### src/rtl/mac_dot_sequencer.sv
// Sequencer that clears an external mac, feeds VEC_LEN operand pairs into it and returns the dot product.
// Optional build macro MAC_DOT_SEQ_SAT_EN clamps the captured result to 16 bits.
module mac_dot_sequencer #(
  parameter int unsigned VEC_LEN = 4,
  parameter int unsigned CNT_W   = 8
) (
  input  logic        clk,
  input  logic        rst,
  input  logic        in_valid,
  output logic        in_ready,
  input  logic [7:0]  in_a,
  input  logic [7:0]  in_b,
  output logic        mac_clr,
  output logic        mac_en,
  output logic [7:0]  mac_a,
  output logic [7:0]  mac_b,
  input  logic [23:0] mac_acc,
  output logic        out_valid,
  input  logic        out_ready,
  output logic [23:0] out_data,
  output logic        busy
);

  typedef enum logic [2:0] {
    IDLE  = 3'd0,
    CLEAR = 3'd1,
    FEED  = 3'd2,
    DRAIN = 3'd3,
    HOLD  = 3'd4
  } state_t;

  state_t             state_q;
  state_t             state_d;
  logic [CNT_W-1:0]   cnt_q;
  logic               drain_last_q;
  logic               accept;
  logic               last_pair;
  logic [23:0]        capture;

  assign accept    = in_valid && in_ready;
  assign last_pair = (cnt_q == CNT_W'(VEC_LEN - 1));

`ifdef MAC_DOT_SEQ_SAT_EN
  assign capture = (mac_acc > 24'd65535) ? 24'd65535 : mac_acc;
`else
  assign capture = mac_acc;
`endif

  always_ff @(posedge clk) begin
    if (rst) begin
      state_q <= IDLE;
    end else begin
      state_q <= state_d;
    end
  end

  always_comb begin
    state_d   = state_q;
    in_ready  = 1'b0;
    out_valid = 1'b0;
    busy      = 1'b1;
    mac_clr   = rst;
    unique case (state_q)
      IDLE: begin
        busy = 1'b0;
        if (in_valid) state_d = CLEAR;
      end
      CLEAR: begin
        mac_clr = 1'b1;
        state_d = FEED;
      end
      FEED: begin
        in_ready = 1'b1;
        if (in_valid && last_pair) state_d = DRAIN;
      end
      DRAIN: begin
        if (drain_last_q) state_d = HOLD;
      end
      HOLD: begin
        out_valid = 1'b1;
        if (out_ready) state_d = IDLE;
      end
      default: state_d = IDLE;
    endcase
  end

  // mac_en tracks the handshake one cycle late, so it naturally drops in gaps and in the second DRAIN cycle.
  always_ff @(posedge clk) begin
    if (rst) begin
      cnt_q        <= '0;
      drain_last_q <= 1'b0;
      mac_en       <= 1'b0;
      mac_a        <= '0;
      mac_b        <= '0;
      out_data     <= '0;
    end else begin
      mac_en       <= accept;
      drain_last_q <= (state_q == DRAIN) && !drain_last_q;
      if (state_q == CLEAR) begin
        cnt_q <= '0;
      end else if (accept) begin
        cnt_q <= cnt_q + CNT_W'(1);
      end
      if (accept) begin
        mac_a <= in_a;
        mac_b <= in_b;
      end
      if ((state_q == DRAIN) && drain_last_q) begin
        out_data <= capture;
      end
    end
  end

endmodule

### config.mk
export PLATFORM = ihp-sg13g2
export DESIGN_NAME = mac_dot_sequencer
export DESIGN_NICKNAME = d
export VERILOG_FILES = /design/src/rtl/mac_dot_sequencer.sv
export SDC_FILE = /design/constraint.sdc
export NUM_CORES = 1
export LEC_CHECK = 0
export BUFFER_PORTS_ARGS = -buffer_cell sg13g2_buf_4
export CORE_ASPECT_RATIO = 0.6
export CORE_MARGIN = 25
export CORE_UTILIZATION = 40
export CTS_CLUSTER_SIZE = 4
export DETAILED_ROUTE_END_ITERATION = 8
export PLACE_DENSITY_LB_ADDON = 0.12
export SETUP_SLACK_MARGIN = 0.4
export SYNTH_ARGS = -nofsm -noshare
export SYNTH_HDL_FRONTEND = slang
export SYNTH_SLANG_ARGS = --single-unit
### constraint.sdc
create_clock -name clk -period 1.1 [get_ports clk]
set_clock_uncertainty 0.2 [all_clocks]
set_input_delay 0.22 -clock clk [delete_from_list [all_inputs] [get_ports clk]]
set_output_delay 0.22 -clock clk [all_outputs]
set_load 0.1 [all_outputs]
# Word level (Yosys, flattened, before mapping)

Cells that the tools add are included.

Flip-flop bits (word level): 53
Input port bits: 44

$add $sub $neg: 1
Equality and inequality tests: 9
Multiplexer cells: 9
Reduce and logical (&&, ||, !) cells: 8

Operator list:

| cell                                          | number |
|---|---|
| one-hot mux 3 bit (5 select lines)            | 1 |
| two-way mux 3 bit                             | 4 |
| adder 8 x 1 -> 8 bit, second input constant   | 1 |
| == test 8 x 2 -> 1 bit, second input constant | 1 |
| != test 2 bit, second input constant          | 4 |
| == test 3 x 2 -> 1 bit, second input constant | 2 |
| logical AND 1 bit                             | 4 |
| two-way mux 1 bit                             | 4 |
| AND reduction 4 bit                           | 1 |
| == test 3 x 1 -> 1 bit, second input constant | 1 |
| == test 3 bit, second input constant          | 1 |
| zero test 3 bit                               | 1 |
| OR reduction 2 bit                            | 1 |
| zero test 1 bit                               | 1 |

# Depth between registers and ports, before layout

Gate-level depths: netlist of run 1.

Depth after elaboration: 4
Depth in mapped cells: 6
Gate-level depth less buffers: 4

# Worst setup path after synthesis of run 1

Ideal clock, no wire load.

Path type: reg-to-reg
From: register state_q[0]
To: register cnt_q[0]
Setup time: 0.140 ns
Data arrival time: 0.963 ns
Required time: 0.760 ns
Setup slack: -0.203 ns
Stages on the path, launching flop included: 5
Path through: dfrbpq_1 -> nand2b_1 -> o21ai_1 -> buf_1 -> nor2_1

Cells in the longest elaborated chain, start to end: 3
Elaborated cells between the ends (all ways): 5

Ends and longest elaborated chain:

| element                | line | source |
|---|---|---|
| from (decl)            | 32   | `state_t state_q;` |
| from (signal assigned) | 53   | `state_q <= state_d;` |
| == test 3 x 2 -> 1 bit | 63   | `unique case (state_q)` |
| two-way mux 1 bit      | 63   |  |
| logical AND 1 bit      | 40   | `assign accept = in_valid && in_ready;` |
| to (signal assigned)   | 102  | `cnt_q <= cnt_q + CNT_W'(1);` |
| to (decl)              | 34   | `logic [CNT_W-1:0] cnt_q;` |

Parallel ways exist; a longest one is shown, timed or not.
A chain may end at the register's enable or synchronous reset.

# Final worst setup path of run 1

From: register state_q[2]
To: output mac_clr

Cells in the longest elaborated chain, start to end: 2

Ends and longest elaborated chain:

| element                | line | source |
|---|---|---|
| == test 3 x 1 -> 1 bit | 63   |  |
| two-way mux 1 bit      | 63   |  |
| to (decl)              | 13   | `output logic mac_clr,` |

No other way between the ends.

==> reports/metrics.cfg, run 1 <==
[run_status]
outcome=finished, violations left
violations=hold timing, setup timing

[drt]
wl_metal2_um=7730
vias_per_cell=5.00
wl_um=13500
metal3WireLength_um=5450
route.antenna.remaining_nets=0
wl_metal4_um=292
vias=2449
drc_errors=0
wl_per_cell_um=27.5
drt-pass1-iter-count=4
first_iter_violations=121

[global_routing]
grt_pass1_wl_um=18500
metal4_usage_pct=0
grtUsagemetal2_pct=17.8
gr-total-overflow=0
grt_max_degree=9
use_metal3_pct=10.5
track_usage_pct=6.88
antenna_found_initial=0
grt-busiest-layer=Metal2
grt_pass1_vias=2488

[final_layout]
fillCellCount=313
area_delta_synth_final_pct=107
multiInputGateArea_mm2=0.00207
post_route_cells_drive_above_1_share_pct=64.1
final_cells=490
antenna_cells=0
seqCellArea_mm2=0.00268
nets=531

[worst_hold_path]
hp-class=in2reg

[timing]
max_freq_mhz=757
tightest_slew_ns=0.245
max-slew-margin-rel_pct=90.2
setup_viol=54
drv_fanout=0
whs_ns=-0.0518
fin_crit_ns=1.32
period_share_pct=120
timing.final.max_slew_violations=0
hold_viol=40
rsz0062_at_grt=true
setup_ws_ns=-0.222

[floorplan]
core_area_mm2=0.0107
die_w_um=185
rows=21
die-height_um=131
nWellTaps=0
ioPinCount=89
start_util_pct=41.0
dieArea_mm2=0.0243

[job]
maxCapViolCount=0

[placed_design]
gp_congestion=0.527
hpwl_um=8320
io_buffers=88
dp_cells=408

[clocking]
cts_tree=built
cts.path.max_buffers=2
clk_pin_slew_ns=0.05
worstSkewPairLatency_ns=0.23
htree_levels=3
clock_sinks=53
cts_buffers=9
clock-root-buffer=buf_4

[pwr]
irDropWorstVdd_mv=7.74
leakagePower_nw=232
cellPowerDensity_mw_per_mm2=445

[logic_synthesis]
synth-seq-cells=53
synth.distinct_cells=25
synthFlopType=dfrbpq_1
yosysWarnings=1
syn_area_per_cell_um2=17.9
ys_seq_area_share_pct=59.3
synthCells=245
syn-cell-area_mm2=0.00438

[setup_path]
criticalPathCategory=reg2out
cp_max_fo=3
cp.arrival_ns=0.90
end_kind=output pin
start_kind=flop
cp.required_ns=0.68

cell type report:
class	count	share of cell area [%]
Clock buffer	11	1.60
Clock inverter	3	0.180
Multi-Input combinational cell	175	22.8
Tie cell	53	4.24
Sequential cell	53	29.6
Timing Repair Buffer	193	41.5
Inverter	2	0.120
per-layer routing:
metal	up-vias	share of wire, %
Metal1	1279	-
Metal2	1126	57
Metal3	44	40
Metal4	0	2.2
Metal5	-	0
cells in the final DEF (no fill, tap or decap), types with 3 or more instances in the layout:
| master | netlist | final |
|---|---|---|
| nand2_2 | 12 | 73 |
| buf_1 | 6 | 71 |
| buf_4 | 4 | 54 |
| tiehi | 1 | 53 |
| dfrbpq_2 | 0 | 47 |
| buf_16 | 0 | 43 |
| a21oi_2 | 10 | 38 |
| buf_8 | 3 | 23 |
| buf_2 | 1 | 13 |
| nand2_1 | 72 | 11 |
| nor2_2 | 3 | 9 |
| nor2_1 | 12 | 6 |
| dfrbpq_1 | 53 | 6 |
| inv_1 | 2 | 5 |
| nor4_2 | 0 | 5 |
| xnor2_1 | 5 | 5 |
| nand3_1 | 4 | 4 |
| and2_2 | 0 | 3 |
| a21oi_1 | 31 | 3 |
| xor2_1 | 3 | 3 |
synth_stat cells, types with 5 or more instances:
master,count,area (µm²)
xnor2_1,5,72.6
nor2_1,12,87.1
nand2_2,12,131
dfrbpq_1,53,2600
a21oi_2,10,145
nor4_1,5,54.4
nand2_1,72,523
buf_1,6,43.5
a21oi_1,31,281
worst max-delay path, cell delays in order, from the launching register on:
cell and delay (ns):
dfrbpq_2 0.20, nand2b_2 0.12, o21ai_1 0.18, buf_8 0.16
registers in the layout, summed over array words and instances, names as in the netlist:
register      count
state_q           3
mac_b             8
out_data         24
mac_a             8
mac_en            1
cnt_q             8
drain_last_q      1
power breakdown:
| part | internal [mW] | switching, mW | total (mW) |
|---|---|---|---|
| Sequential | 2.65 | 0.0268 | 2.68 |
| Combinational | 0.298 | 0.308 | 0.606 |
| Clock | 0.331 | 0.425 | 0.756 |
| Total | 3.28 | 0.760 | 4.04 |
kinds of logic after synthesis:
group	share of synthesized area, %
buffers and inverters	4.39
other	0.166
AOI/OAI and AO/OA	10.5
xor gates and xnor gates	2.65
DFF	59.3
and+or+nand+nor	23.0
what timing repair did:
action	CTS	global route
gates resized for setup	133	70
setup buffers	46	22
cloned	0	0
endpoints found under the hold margin	40	41
pin swaps	18	64
setup endpoints to repair	98	98
through the flow:
stage	instance area (µm²)	power [mW]	setup slack [ns]	util [%]	TNS [ns]
floorplan	5090	2.95	-0.103	-	-0.103
global placement	6450	3.12	-0.00106	60.5	-0.00106
detailed placement	6450	3.12	-0.0347	60.5	-0.484
CTS	8480	3.98	-0.200	79.5	-3.35
global route	9070	4.16	-0.292	85.0	-10.82
finish	9070	4.04	-0.222	85.0	-8.12
worst paths after layout:
| check | from | end | slack (ns) | cells after the start |
|---|---|---|---|---|
| max reg2reg | state_q[2] | cnt_q[2] | -0.20 | 10 |
| max | state_q[2] | mac_clr | -0.22 | 3 |
| min reg2reg | mac_a[7] | mac_a[7] | 0.13 | 2 |
| min | in_a[4] | mac_a[4] | -0.05 | 3 |
Note: power is estimated with default switching activity, not from simulation.
==> run 2, diff against run 1 <==
--- a/config.mk
+++ b/config.mk
@@ -11,8 +11,8 @@
 export CORE_UTILIZATION = 40
 export CTS_CLUSTER_SIZE = 4
 export DETAILED_ROUTE_END_ITERATION = 8
+export MAX_ROUTING_LAYER = Metal4
 export PLACE_DENSITY_LB_ADDON = 0.12
-export SETUP_SLACK_MARGIN = 0.4
 export SYNTH_ARGS = -nofsm -noshare
 export SYNTH_HDL_FRONTEND = slang
 export SYNTH_SLANG_ARGS = --single-unit
==> run 2 against run 1 <==
Against the previous run:
- the flow finishes with violations (setup timing)
- sequential share of layout area increased by 2.8 points
- die area unchanged
- flip-flop and latch count is the same
- critical path depth increased by 2
- sequential power barely moved
- first-iteration DRC count decreased by 29%
- non-clock buffer count decreased by 6
- maximum frequency down 0.10%
- count of clock-buffer cells in the layout up 2
- design area shrank 11%
- clock power rose by 3.4%
- hold slack improved by 0.099 ns
- largest cell class unchanged
==> reports/metrics.cfg, run 2 (synthesis gave the netlist of run 1 again) <==
[run_status]
outcome=finished, violations left
violations=setup timing

[global_routing]
grtUsagemetal2_pct=13.2
grt-busiest-layer=Metal2
track_usage_pct=8.22
grt_pass1_wl_um=16300
antenna_found_initial=0
use_metal3_pct=10.8
grt_pass1_vias=2552
gr-total-overflow=0
metal4_usage_pct=0
grt_max_degree=9

[timing]
period_share_pct=120
max-slew-margin-rel_pct=91.2
hold_viol=0
tightest_slew_ns=0.220
setup_viol=52
setup_ws_ns=-0.223
drv_fanout=0
rsz0062_at_grt=true
fin_crit_ns=1.32
max_freq_mhz=756
timing.final.max_slew_violations=0

[floorplan]
die-height_um=131
start_util_pct=41.0
nWellTaps=0
core_area_mm2=0.0107
ioPinCount=89
dieArea_mm2=0.0243
rows=21
die_w_um=185

[job]
maxCapViolCount=0

[setup_path]
ff2ff_path_depth=7
crit-reg2reg-launch=state_q[2]
crit_end=out_valid
cp.arrival_ns=0.90
r2r-end=mac_b[1]
end_kind=output pin
criticalPathCategory=reg2out
cp_max_fo=3
cp.required_ns=0.68
start_kind=flop
cp-startpoint=state_q[0]
r2r_slack_ns=-0.13

[placed_design]
hpwl_um=8040
gp_congestion=0.672
io_buffers=88
pre_cts_ws_ns=-0.0605

[pwr]
power.internal_mw=3.30
power_mw=4.05
power_frac_seq_pct=65.6
switchingPower_uw=745
switching_share_pct=18.4
cellPowerDensity_mw_per_mm2=503
leakagePower_nw=247
irDropWorstVdd_mv=6.91
p_clk_share_pct=19.3
pwr-share-comb_pct=15.1

[final_layout]
multiInputGateArea_mm2=0.00189
seqCellArea_mm2=0.00260
fillCellCount=447
post_route_cells_drive_above_1_share_pct=46.1
antenna_cells=0
final_common_cell=buf_4
top_register=out_data
nets=525
layout_common_cells=83 x buf_4, 53 x tiehi, 50 x nand2_2, 50 x dfrbpq_1, 42 x dlygate4sd3_1
largest_register_ffs=24
area_delta_synth_final_pct=83.8

[drt]
vias=2310
first_iter_violations=86
vias_per_cell=4.75
wl_um=11400
drt-pass1-iter-count=4
wl_per_cell_um=23.4
route.antenna.remaining_nets=0
drc_errors=0

[clocking]
cts_buffers=9
cts_tree=built
clock-root-buffer=buf_4
htree_levels=3
cts.path.max_buffers=2
clk_pin_slew_ns=0.05
clock_sinks=53
worstSkewPairLatency_ns=0.24

[worst_hold_path]
hp-class=in2reg
hold_path_depth=3

==> run 2: layout make-up <==
type,instances,area share (%)
Timing Repair Buffer,187,37.0
Multi-Input combinational cell,175,23.5
Sequential cell,53,32.3
Clock inverter,3,0.203
Clock buffer,13,1.98
Inverter,2,0.135
Tie cell,53,4.78
==> run 2: routing by layer <==
layer	part of all wire, %	wire (µm)
Metal5	0	0
Metal4	0.36	41
Metal3	45	5100
Metal2	55	6230
==> run 2: worst max-delay path: stages (launching register included) <==
cell and delay, ns:
dfrbpq_2 0.21, buf_1 0.08, buf_8 0.08, nor2_2 0.06
and2_2 0.14, buf_16 0.10
==> run 2: worst min-delay path by stage <==
stage,startpoint,to,slack [ns]
finish,rst,out_data[13],0.05
global route,rst,out_data[13],0.03
CTS,rst,out_data[16],0.04
detailed placement,out_data[20],out_data[20],0.09
global placement,out_data[10],out_data[10],0.09
floorplan,state_q[2],state_q[1],0.07
==> run 2: repair_timing <==
item,CTS,global route
setup endpoints to repair,46,62
pin swaps,14,52
setup buffers,17,7
endpoints found under the hold margin,42,0
resized for setup,28,84
hold buffers,42,0
==> run 2: metrics by stage <==
stage	setup TNS, ns	hold slack, ns	area [µm²]	utilization [%]	cells
2_1_floorplan	-0.103	0.0705	4770	-	297
3_3_place_gp	-0.411	0.0899	6290	58.9	408
3_5_place_dp	-1.16	0.0921	6290	58.9	408
4_1_cts	-3.49	0.0365	7460	69.9	481
5_1_grt	-6.70	0.0254	8050	75.4	486
6_report	-3.91	0.0471	8050	75.4	486
==> run 2: power groups by stage <==
| stage | clock (mW) | sequential (mW) | combinational (mW) |
|---|---|---|---|
| after floorplan | 0 | 2.77 | 0.155 |
| after global placement | 0 | 2.69 | 0.429 |
| after detailed placement | 0 | 2.69 | 0.432 |
| after CTS | 0.811 | 2.65 | 0.563 |
| after global routing | 0.878 | 2.65 | 0.645 |
| final | 0.782 | 2.65 | 0.611 |
==> run 3, diff against run 2 <==
--- a/config.mk
+++ b/config.mk
@@ -5,7 +5,7 @@
 export SDC_FILE = /design/constraint.sdc
 export NUM_CORES = 1
 export LEC_CHECK = 0
-export BUFFER_PORTS_ARGS = -buffer_cell sg13g2_buf_4
+export BUFFER_PORTS_ARGS = -buffer_cell sg13g2_buf_2
 export CORE_ASPECT_RATIO = 0.6
 export CORE_MARGIN = 25
 export CORE_UTILIZATION = 40
==> run 3 against run 2 <==
Against the previous run:
- the run still ends with setup timing unresolved
- combinational power is 4.7% lower
- design area is 7.2% lower
- count of clock-buffer cells in the layout stayed put
- critical path type is now reg2reg
- critical endpoint is now mac_a[4]
- largest power group unchanged
- highest routed layer unchanged
==> reports/metrics.cfg, run 3 (synthesis gave the netlist of run 1 again) <==
[floorplan]
ioPinCount=89
start_util_pct=41.0
core_area_mm2=0.0107
dieArea_mm2=0.0243
nWellTaps=0
die_w_um=185
die-height_um=131
rows=21

[final_layout]
largest_register_ffs=24
fillCellCount=497
utilization_pct=70.0
area_delta_synth_final_pct=70.5
layout_common_cells=64 x nand2_1, 54 x buf_2, 53 x buf_4, 53 x tiehi, 50 x dfrbpq_1
nets=525
post_route_cells_drive_above_1_share_pct=37.9
final_common_cell=nand2_1
top_register=out_data
antenna_cells=0

[drt]
vias=2323
wl_um=11000
drt-pass1-iter-count=4
wl_per_cell_um=22.7
first_iter_violations=137
drc_errors=0
route.antenna.remaining_nets=0
vias_per_cell=4.78

[timing]
setup_ws_ns=-0.183
setup_viol=46
timing.final.max_slew_violations=0
period_share_pct=117
tns_ns=-4.54
max-slew-margin-rel_pct=89.8
drv_fanout=0
max_freq_mhz=780
rsz0062_at_grt=true
hold_viol=0
fin_crit_ns=1.28
tightest_slew_ns=0.257

[clocking]
clock_sinks=53
cts_buffers=9
clock-root-buffer=buf_4
htree_levels=3
cts_tree=built
cts.path.max_buffers=2
worstSkewPairLatency_ns=0.24
clk_pin_slew_ns=0.06

[job]
maxCapViolCount=0

[placed_design]
pre_cts_ws_ns=-0.0387
hpwl_um=7710
io_buffers=88
gp_congestion=0.676

[setup_path]
cpMaxStageDelayCell=dfrbpq_2
cp_common_cell=buf_2
start_kind=flop
cp-startpoint=state_q[2]
end_kind=flop
path_buf_inv=4
ff2ff_path_depth=8
crit_end=mac_a[4]
cp.required_ns=1.01
crit-reg2reg-launch=state_q[2]
cp_top_family=buffers and inverters
cp_num_cells=8
cp_cell_sequence=buf_1 -> buf_2 -> buf_2 -> or2_2 -> nor2_2 -> buf_8 -> nand2_2 -> a21oi_2
cp.arrival_ns=1.20
criticalPathCategory=reg2reg
r2r_slack_ns=-0.18
r2r-end=mac_a[4]
cp_slowest_stage_delay_ns=0.19
cp_max_fo=8

[pwr]
cellPowerDensity_mw_per_mm2=539
power_mw=4.03
leakagePower_nw=264
irDropWorstVdd_mv=8.64

[run_status]
outcome=finished, violations left
violations=setup timing

[global_routing]
antenna_found_initial=0
grt_pass1_wl_um=16300
grt_pass1_vias=2550
track_usage_pct=8.25
grt_max_degree=9
gr-total-overflow=0

[worst_hold_path]
hold_path_depth=3
hp-class=in2reg

-- run 3: power by group --
group          switching, mW  internal, mW
clock network          0.442         0.351
logic                  0.293         0.288
registers             0.0134          2.64
-- run 3: metal layers --
metal   wire (µm)  GRT usage [%]  up-vias
Metal5          0              -        -
Metal3       4940           10.2       29
Metal4        220              0        0
Metal1          -              -     1271
Metal2       5870           14.0     1023
-- run 3: worst min path at each step --
stage	endpoint	slack, ns	startpoint
final	drain_last_q	0.02	rst
after global routing	drain_last_q	0.01	rst
after global placement	state_q[1]	0.07	state_q[2]
after CTS	mac_a[6]	0.004	rst
after floorplan	state_q[1]	0.07	state_q[2]
after detailed placement	state_q[1]	0.08	state_q[2]
-- run 3: worst register-to-register path, stage delays in order (launching register included) --
cell and delay (ns):
dfrbpq_2 0.19, buf_1 0.07, buf_2 0.08, buf_2 0.08, or2_2 0.17, nor2_2 0.13, buf_8 0.13, nand2_2 0.06
a21oi_2 0.06
-- run 3: repair_timing --
item / CTS / global route
setup buffers: 20 / 8
setup endpoints to repair: 47 / 93
gates resized for setup: 20 / 71
hold endpoints to repair: 42 / 1
pin swaps: 11 / 33
hold buffers: 42 / 1
-- run 3: final cells by class --
cell class | instances | area, µm² | share of cell area [%]
Sequential cell | 53 | 2600 | 34.9
Clock inverter | 3 | 16.3 | 0.219
Timing Repair Buffer | 187 | 2570 | 34.5
Multi-Input combinational cell | 175 | 1720 | 23.0
Inverter | 2 | 10.9 | 0.146
Clock buffer | 13 | 160 | 2.14
Tie cell | 53 | 385 | 5.15
-- run 3: per-stage QoR --
stage               instance area [µm²]  hold slack [ns]  instances
global placement                   5860           0.0717        402
finish                             7460           0.0250        486
floorplan                          4770           0.0705        297
global route                       7460           0.0114        486
CTS                                6990          0.00381        479
detailed placement                 5860           0.0766        402
